===== config.mk =====
export PLATFORM = ihp-sg13g2
export DESIGN_NAME = j2_io_peripherals
export DESIGN_NICKNAME = d
export VERILOG_FILES = /design/src/rtl/j2_io_peripherals.sv
export SDC_FILE = /design/constraint.sdc
export NUM_CORES = 1
export LEC_CHECK = 0
export ABC_AREA = 1
export BUFFER_PORTS_ARGS = -buffer_cell sg13g2_buf_2
export CAP_MARGIN = 5
export CORE_ASPECT_RATIO = 1.4
export CORE_UTILIZATION = 43
export CTS_CLUSTER_SIZE = 5
export DETAILED_ROUTE_END_ITERATION = 6
export PLACE_DENSITY_LB_ADDON = 0.08
export SETUP_SLACK_MARGIN = 0.4
export SLEW_MARGIN = 0
export SYNTH_ARGS = -nofsm -noshare
export SYNTH_HDL_FRONTEND = slang
export SYNTH_SLANG_ARGS = --single-unit

===== constraint.sdc =====
create_clock -name clock -period 2.2 [get_ports clock]
set_input_delay 0.44 -clock clock [delete_from_list [all_inputs] [get_ports clock]]
set_output_delay 0.44 -clock clock [all_outputs]
set_load 0.01 [all_outputs]

===== src/rtl/j2_io_peripherals.sv =====
// Memory-mapped I/O block for the j2 core: LED latch, buffered 8N1 UART
// transmitter, status register and free-running cycle counter.
module j2_io_peripherals #(
  parameter int WIDTH        = 16,
  parameter int CLKS_PER_BIT = 868,
  parameter int FIFO_DEPTH   = 4
) (
  input  logic             clock,
  input  logic             reset,
  input  logic [3:0]       io_address,
  input  logic             io_write_enable,
  input  logic [WIDTH-1:0] data_out,
  output logic [WIDTH-1:0] io_data_in,
  output logic [2:0]       leds,
  output logic             uart_tx
);

  localparam int PW = (FIFO_DEPTH > 1) ? $clog2(FIFO_DEPTH) : 1;
  localparam int CW = PW + 1;
  localparam int TW = (CLKS_PER_BIT > 1) ? $clog2(CLKS_PER_BIT) : 1;
  localparam logic [TW-1:0] TMAX = TW'(CLKS_PER_BIT - 1);

  typedef enum logic [1:0] {S_IDLE, S_START, S_DATA, S_STOP} state_t;

  state_t        state_q, state_d;
  logic [TW-1:0] timer_q, timer_d;
  logic [2:0]    bit_q, bit_d;
  logic [7:0]    shift_q, shift_d;
  logic [2:0]    leds_q;
  logic [15:0]   cyc_q;
  logic          ovf_q;
  logic [7:0]    mem_q [FIFO_DEPTH];
  logic [PW-1:0] wptr_q, rptr_q;
  logic [CW-1:0] cnt_q;

  logic wr_led, push_req, ovf_clr, cyc_clr;
  logic fifo_empty, fifo_full, push, pop, tx_busy;
  logic unused_dout;

  assign wr_led   = io_write_enable && (io_address == 4'h0);
  assign push_req = io_write_enable && (io_address == 4'h1);
  assign ovf_clr  = io_write_enable && (io_address == 4'h2) && data_out[0];
  assign cyc_clr  = io_write_enable && (io_address == 4'h3);

  assign fifo_empty = (cnt_q == '0);
  assign fifo_full  = (cnt_q == CW'(FIFO_DEPTH));
  // A full FIFO still accepts a byte when the transmitter frees a slot on the same edge.
  assign push       = push_req && (!fifo_full || pop);
  assign tx_busy    = (state_q != S_IDLE);
  assign unused_dout = ^data_out[WIDTH-1:8];

  always_comb begin
    state_d = state_q;
    timer_d = timer_q;
    bit_d   = bit_q;
    shift_d = shift_q;
    pop     = 1'b0;
    case (state_q)
      S_IDLE: begin
        if (!fifo_empty) begin
          pop     = 1'b1;
          shift_d = mem_q[rptr_q];
          timer_d = TMAX;
          state_d = S_START;
        end
      end
      S_START: begin
        if (timer_q == '0) begin
          timer_d = TMAX;
          bit_d   = 3'd0;
          state_d = S_DATA;
        end else begin
          timer_d = timer_q - TW'(1);
        end
      end
      S_DATA: begin
        if (timer_q == '0) begin
          timer_d = TMAX;
          shift_d = {1'b0, shift_q[7:1]};
          if (bit_q == 3'd7) state_d = S_STOP;
          else               bit_d   = bit_q + 3'd1;
        end else begin
          timer_d = timer_q - TW'(1);
        end
      end
      default: begin
        // End of stop bit chains straight into the next start bit.
        if (timer_q == '0) begin
          if (!fifo_empty) begin
            pop     = 1'b1;
            shift_d = mem_q[rptr_q];
            timer_d = TMAX;
            state_d = S_START;
          end else begin
            state_d = S_IDLE;
          end
        end else begin
          timer_d = timer_q - TW'(1);
        end
      end
    endcase
  end

  always_ff @(posedge clock or posedge reset) begin
    if (reset) begin
      state_q <= S_IDLE;
      timer_q <= '0;
      bit_q   <= '0;
      shift_q <= '0;
    end else begin
      state_q <= state_d;
      timer_q <= timer_d;
      bit_q   <= bit_d;
      shift_q <= shift_d;
    end
  end

  always_ff @(posedge clock) begin
    if (push) mem_q[wptr_q] <= data_out[7:0];
  end

  always_ff @(posedge clock or posedge reset) begin
    if (reset) begin
      wptr_q <= '0;
      rptr_q <= '0;
      cnt_q  <= '0;
      ovf_q  <= 1'b0;
      leds_q <= '0;
      cyc_q  <= '0;
    end else begin
      if (push) wptr_q <= wptr_q + PW'(1);
      if (pop)  rptr_q <= rptr_q + PW'(1);
      case ({push, pop})
        2'b10:   cnt_q <= cnt_q + CW'(1);
        2'b01:   cnt_q <= cnt_q - CW'(1);
        default: cnt_q <= cnt_q;
      endcase
      if (ovf_clr)                             ovf_q <= 1'b0;
      else if (push_req && fifo_full && !pop)  ovf_q <= 1'b1;
      if (wr_led) leds_q <= data_out[2:0];
      cyc_q <= cyc_clr ? 16'h0000 : cyc_q + 16'h0001;
    end
  end

  always_comb begin
    io_data_in = '0;
    case (io_address)
      4'h0:    io_data_in[2:0]  = leds_q;
      4'h2:    io_data_in[3:0]  = {ovf_q, fifo_full, fifo_empty, tx_busy};
      4'h3:    io_data_in[15:0] = cyc_q;
      default: io_data_in = '0;
    endcase
  end

  // Combinational from registered state so reset forces the line high at once.
  always_comb begin
    case (state_q)
      S_START: uart_tx = 1'b0;
      S_DATA:  uart_tx = shift_q[0];
      default: uart_tx = 1'b1;
    endcase
  end

  assign leds = leds_q;

endmodule


==> flow_metrics.env, run 1 <==
export IMPL_row_count=40
export IMPL_fin_setup_tns_ns=0
export IMPL_p_per_area_mw_per_mm2=626
export IMPL_place_congestion=0.497
export IMPL_grt_pass1_wl_um=21200
export IMPL_grt_overflow_total=0
export IMPL_antenna_found_initial=0
export IMPL_synth_area_per_cell_um2=15.0
export IMPL_multi_input_area_mm2=0.00280
export IMPL_dr_pass1_iters=4
export IMPL_clk_latency_ns=0.30
export IMPL_start_util=0.443
export IMPL_critPathKind="flip-flop to flip-flop"
export IMPL_yosysSeqAreaShare=0.546
export IMPL_finalCritPeriodShare=0.821
export IMPL_routed_wl_um=13600
export IMPL_setup_violations=0
export IMPL_cp_start_kind="flip-flop"
export IMPL_tightestPinTransition_ns=0.334
export IMPL_worst_hold_path_type="flip-flop to flip-flop"
export IMPL_area_growth_pct=26.2
export IMPL_yosysWarnings=1
export IMPL_grt_max_degree=17
export IMPL_finalHoldViolCount=0
export IMPL_vias=3542
export IMPL_r2r_end="timer_q[1]"
export IMPL_period_needed_ns=1.81
export IMPL_r2r_slack_ns=0.39
export IMPL_cts_tree="built"
export IMPL_hp_start="bit_q[1]"
export IMPL_failed_checks="max-fanout violations"
export IMPL_cts_root_buf="buf_8"
export IMPL_crit_chain="buf_1 -> buf_1 -> buf_1 -> buf_1 -> buf_1 -> buf_1 -> buf_1 -> buf_1 -> buf_1 -> buf_1 -> buf_1 -> buf_1 -> buf_1 -> buf_1 -> buf_1 -> buf_1 -> buf_1 -> buf_1 -> buf_1 -> buf_1 -> buf_1 -> nand2_1 -> nand3_1"
export IMPL_seqCellArea_mm2=0.00402
export IMPL_vdd_drop_max_v=0.00873
export IMPL_utilization=0.559
export IMPL_status="finished, violations left"
export IMPL_drive_above_1_share=0.136
export IMPL_vias_per_cell=5.35
export IMPL_clock_skew_ns=0.00426
export IMPL_rsz0062_at_grt="yes"
export IMPL_grt_pass1_vias=3486
export IMPL_finalWorstSetupSlack_ns=0.393
export IMPL_die_w_um=146
export IMPL_crit_required_ns=2.38
export IMPL_maxSlewHeadroom=0.867
export IMPL_yosysTopAreaCell="dfrbpq_1"
export IMPL_cts_buffers=17
export IMPL_cts_buffer_depth=2
export IMPL_avgRoutedWirePerCell_um=20.5
export IMPL_fmax_mhz=553
export IMPL_critical_path_max_stage_delay_ns=0.20
export IMPL_finalNetCount=673
export IMPL_n_antenna_cell=0
export IMPL_drv_cap=0
export IMPL_clk_pin_slew_ns=0.03
export IMPL_cts_hold_buffers=0
export IMPL_holdPathEnd="bit_q[1]"
export IMPL_crit_path_frequent_cell="buf_1"
export IMPL_die_h_um=190
export IMPL_syn_area_mm2=0.00736
export IMPL_netlist_cell_type_count=25
export IMPL_syn_inst=491
export IMPL_drt_iter0_drc=149
export IMPL_power_leakage_nw=505
export IMPL_cts_sinks=82
export IMPL_ys_ff_latch=82
export IMPL_rr_worst_depth=23
export IMPL_io_buffers=34
export IMPL_drc=0
export IMPL_r2r_start="timer_q[1]"
export IMPL_dp_slack_ns=0.284
export IMPL_n_fill_cell=954
export IMPL_cp_arrival_ns=1.98
export IMPL_hold_depth=2
export IMPL_dp_hpwl_um=9510
export IMPL_taps=0
export IMPL_drv_slew=0
export IMPL_yosysTopAreaCellShare=0.546
export IMPL_worstSetupEndpointType="flip-flop"
export IMPL_ant_nets=0
export IMPL_die_area_mm2=0.0276
export IMPL_yosys_top_cells_area="dfrbpq_1 (55%), o21ai_1 (10%), nand2_1 (7.0%), inv_1 (5.8%), nor2_1 (5.5%)"
export IMPL_io_pins=43
export IMPL_fanout_violations=1
export IMPL_core_mm2=0.0166
export IMPL_grt_usage=0.0680
export IMPL_cp_slowest_cell="dfrbpq_2"
export IMPL_cp_max_fo=3
export IMPL_htree_num_levels=4
[layout by cell type (no fill, tap or decap)]
master and n:
a21oi_1 29, nor2b_2 2, nand2_2 12, nor2_2 7, mux2_1 1, a21o_1 4
tiehi 32, buf_8 1, nor3_1 18, nor2b_1 7, dfrbpq_2 2, dfrbpq_1 80
and2_1 1, nand4_1 4, nor2_1 50, buf_1 79, buf_2 42, inv_2 1
inv_1 92, nand2b_1 2, a21oi_2 2, a22oi_1 1, nor3_2 4, xor2_1 2
xnor2_1 5, buf_16 16, o21ai_1 81, nand2_1 69, nand3_1 15, buf_4 1
[layer usage]
layer   vias to the layer above  wire length, um  GRT usage
Metal3                       42             5370     0.0985
Metal2                     1546             7950      0.184
Metal4                        0              244   0.000336
Metal1                     1954                -          -
Metal5                        -                0          0
[cell families (layout without fill, tap and decap cells)]
logic type             count (synthesis)  in the layout  share of synthesized area
multiplexers                           1              1                    0.00247
XOR/XNOR                               7              7                     0.0138
AND/OR/NAND/NOR                      191            191                      0.212
AO/OA/AOI/OAI                        117            117                      0.147
other                                  1             32                   0.000987
flip-flops                            82             82                      0.546
buffers and inverters                 92            232                     0.0777
[state kept, by name (all words and copies together), names as in the netlist]
signal,cells
bit_q,3
ovf_q,1
mem_q,32
shift_q,8
state_q,2
rptr_q,2
timer_q,10
leds,3
cyc_q,16
cnt_q,3
wptr_q,2
[stage by stage]
| step | hold WS, ns | total power [mW] | cells | instance area, um2 |
|---|---|---|---|---|
| 2_1_floorplan | 0.259 | 3.71 | 522 | 7580 |
| 3_3_place_gp | 0.272 | 3.99 | 574 | 7980 |
| 3_5_place_dp | 0.279 | 4.02 | 574 | 7980 |
| 4_1_cts | 0.288 | 5.67 | 618 | 8920 |
| 5_1_grt | 0.293 | 6.13 | 662 | 9280 |
| 6_report | 0.282 | 5.81 | 662 | 9280 |
[synthesized netlist by cell type]
cell type,instances
nor3_1,18
nor2b_2,1
nor2_1,56
tiehi,1
nor2_2,1
dfrbpq_1,82
xnor2_1,5
a21o_1,4
nor2b_1,8
nand2_1,71
buf_8,2
buf_4,2
xor2_1,2
nand2_2,10
inv_1,79
and2_1,1
buf_1,9
nor3_2,4
o21ai_1,81
nand2b_1,2
nand3_1,15
a22oi_1,1
mux2_1,1
nand4_1,4
a21oi_1,31
[cell type report]
cell class | count | share of cell area
inverter | 79 | 0.0465
clock inverter | 14 | 0.00821
sequential | 82 | 0.433
tie | 32 | 0.0250
timing repair buffer | 122 | 0.104
clock buffer | 17 | 0.0807
multi-input combinational | 316 | 0.302
[report_power, final]
part / switching, mW / internal [mW] / total (mW)
Clock: 0.500 / 1.11 / 1.61
Combinational: 0.750 / 0.532 / 1.28
Sequential: 0.187 / 2.73 / 2.92
Total: 1.44 / 4.37 / 5.81
[critical path: cells and delay by family, from the launching register on]
kind,cells,cell delay [ns]
buffers and inverters,21,1.37
flip-flops,1,0.20
AND/OR/NAND/NOR,2,0.11
[worst max path at each step]
stage	startpoint	to	slack [ns]	cells past startpoint
floorplan	timer_q[0]	mem_q[0][6]	0.57	12
global placement	timer_q[0]	mem_q[0][4]	0.31	12
detailed placement	timer_q[0]	mem_q[0][5]	0.28	12
CTS	timer_q[0]	bit_q[1]	0.41	14
global route	timer_q[1]	timer_q[1]	0.26	23
finish	timer_q[1]	timer_q[1]	0.39	23
[timing repair]
item / 4_1_cts / 5_1_grt
gates resized for setup: 4 / 17
pin swaps: 3 / 7
setup buffers: 13 / 44
endpoints found under the setup margin: 31 / 39
(Power assumes the default switching activity.)
==> run 2: changes to the inputs <==
==> constraint.sdc (replaced) <==
create_clock -name clock -period 1.9 [get_ports clock]
set_input_delay 0.38 -clock clock [delete_from_list [all_inputs] [get_ports clock]]
set_output_delay 0.38 -clock clock [all_outputs]
set_load 0.01 [all_outputs]
==> flow_metrics.env, run 2 (same netlist as run 1, synthesis figures left out) <==
export IMPL_status="finished, violations left"
export IMPL_failed_checks="max-fanout violations"
export IMPL_ant_nets=0
export IMPL_design_area_mm2=0.00949
export IMPL_critPathKind="flip-flop to flip-flop"
export IMPL_cp_max_fo=8
export IMPL_start_util=0.443
export IMPL_rr_worst_depth=13
export IMPL_rsz0062_at_grt="yes"
export IMPL_htree_num_levels=4
export IMPL_critPathBufInv=2
export IMPL_n_antenna_cell=0
export IMPL_die_area_mm2=0.0276
export IMPL_core_mm2=0.0166
export IMPL_finalCritPeriodShare=0.804
export IMPL_crit_chain="nor2_2 -> nand4_1 -> nor3_2 -> nand4_1 -> nand2_2 -> nand2_2 -> nand2_2 -> nand2_2 -> nor2b_2 -> buf_2 -> nand2_2 -> buf_4 -> o21ai_1"
export IMPL_grt_pass1_wl_um=21400
export IMPL_cp_start_kind="flip-flop"
export IMPL_cts_root_buf="buf_8"
export IMPL_cts_buffer_depth=2
export IMPL_die_h_um=190
export IMPL_path_depth=13
export IMPL_maxSlewHeadroom=0.894
export IMPL_io_pins=43
export IMPL_finalWorstSetupSlack_ns=0.373
export IMPL_cp_arrival_ns=1.69
export IMPL_regMostFlops="mem_q"
export IMPL_drv_cap=0
export IMPL_crit_required_ns=2.06
export IMPL_finalHoldViolCount=0
export IMPL_instances_no_fill=658
export IMPL_clock_skew_ns=0.00591
export IMPL_grt_pass1_vias=3528
export IMPL_period_needed_ns=1.53
export IMPL_cts_buffers=17
export IMPL_cts_tree="built"
export IMPL_place_congestion=0.505
export IMPL_worst_hold_path_type="input pin to flip-flop"
export IMPL_reg_top3="mem_q: 32 flops, cyc_q: 16 flops, timer_q: 10 flops"
export IMPL_row_count=40
export IMPL_drive_above_1_share=0.195
export IMPL_drc=0
export IMPL_fanout_violations=1
export IMPL_grt_usage=0.0681
export IMPL_vias=3510
export IMPL_drt_iter0_drc=132
export IMPL_worstSetupEndpointType="flip-flop"
export IMPL_antenna_found_initial=0
export IMPL_fmax_mhz=655
export IMPL_drv_slew=0
export IMPL_power_leakage_nw=501
export IMPL_hold_ws_ns=0.256
export IMPL_die_w_um=146
export IMPL_grt_max_degree=17
export IMPL_cp_slowest_cell="dfrbpq_2"
export IMPL_hold_depth=3
export IMPL_io_buffers=34
export IMPL_largest_reg_flops=32
export IMPL_dp_slack_ns=0.154
export IMPL_fin_setup_tns_ns=0
export IMPL_routed_wl_metal4_um=88
export IMPL_vdd_drop_max_v=0.0104
export IMPL_dr_wl_metal3_um=5130
export IMPL_cp_top_family="simple AND/OR/NAND/NOR gates"
export IMPL_clk_latency_ns=0.30
export IMPL_routed_wl_um=13200
export IMPL_final_common_cell="inv_1"
export IMPL_taps=0
export IMPL_p_per_area_mw_per_mm2=706
export IMPL_critical_path_max_stage_delay_ns=0.19
export IMPL_dr_pass1_iters=4
export IMPL_cts_sinks=82
export IMPL_grt_overflow_total=0
export IMPL_finalNetCount=669
export IMPL_setup_violations=0
export IMPL_post_place_cells=581
export IMPL_crit_path_frequent_cell="nand2_2"
export IMPL_tightestPinTransition_ns=0.265
export IMPL_place_area_mm2=0.00804
export IMPL_vias_per_cell=5.33
export IMPL_clk_pin_slew_ns=0.03
export IMPL_dp_hpwl_um=9660
export IMPL_final_cell_mix="inv_1 (88), o21ai_1 (81), dfrbpq_1 (77), buf_1 (62), nand2_1 (56)"
export IMPL_drt_metal2_wl_um=8020
export IMPL_avgRoutedWirePerCell_um=20.1
export IMPL_area_growth_pct=29.1
-- run 2: changes by cell type in the layout (fill, tap and decap cells not counted), sizes merged --
cell and delta:
buf -4
-- run 2: metal layers --
metal   share of wire  global-route usage
Metal5              0                   0
Metal3           0.39              0.0956
Metal2           0.61               0.189
Metal4         0.0066                   0
-- run 2: area by class of cell --
cell class,count,area [um2]
Inverter,79,439
Fill cell,933,7130
Multi-Input combinational cell,316,2870
Tie cell,32,232
Sequential cell,82,4030
Timing Repair Buffer,118,1100
Clock buffer,17,749
Clock inverter,14,76.2
-- run 2: path summary, 6_finish.rpt --
kind                          endpoint  slack, ns   startpoint
setup / recovery           mem_q[1][1]       0.37   timer_q[1]
hold / removal             mem_q[2][2]       0.26  data_out[2]
setup reg to reg           mem_q[1][1]       0.37   timer_q[1]
hold reg to reg               cnt_q[2]       0.29     cnt_q[2]
max in group asynchronous   timer_q[1]       1.04        reset
min in group asynchronous    cyc_q[12]       0.45        reset
-- run 2: tightest hold or removal path, stage by stage --
cell and delay (ns):
buf_2 0.06, nand2_2 0.03, o21ai_1 0.04
-- run 2: what timing repair did --
item | CTS | global route
setup buffers | 24 | 22
setup endpoints to repair | 65 | 64
resized for setup | 50 | 17
hold buffers | 0 | 0
pin swaps | 9 | 15
-- run 2: through the flow --
| step | utilization | power, mW |
|---|---|---|
| 6_report | 0.571 | 6.70 |
| 5_1_grt | 0.571 | 7.05 |
| 4_1_cts | 0.558 | 6.64 |
| 3_5_place_dp | 0.484 | 4.67 |
| 3_3_place_gp | 0.484 | 4.63 |
| 2_1_floorplan | - | 4.30 |
-- run 2: power by group --
part	switching [mW]	internal, mW
Clock	0.565	1.28
Combinational	0.845	0.612
Sequential	0.225	3.17
Total	1.64	5.06
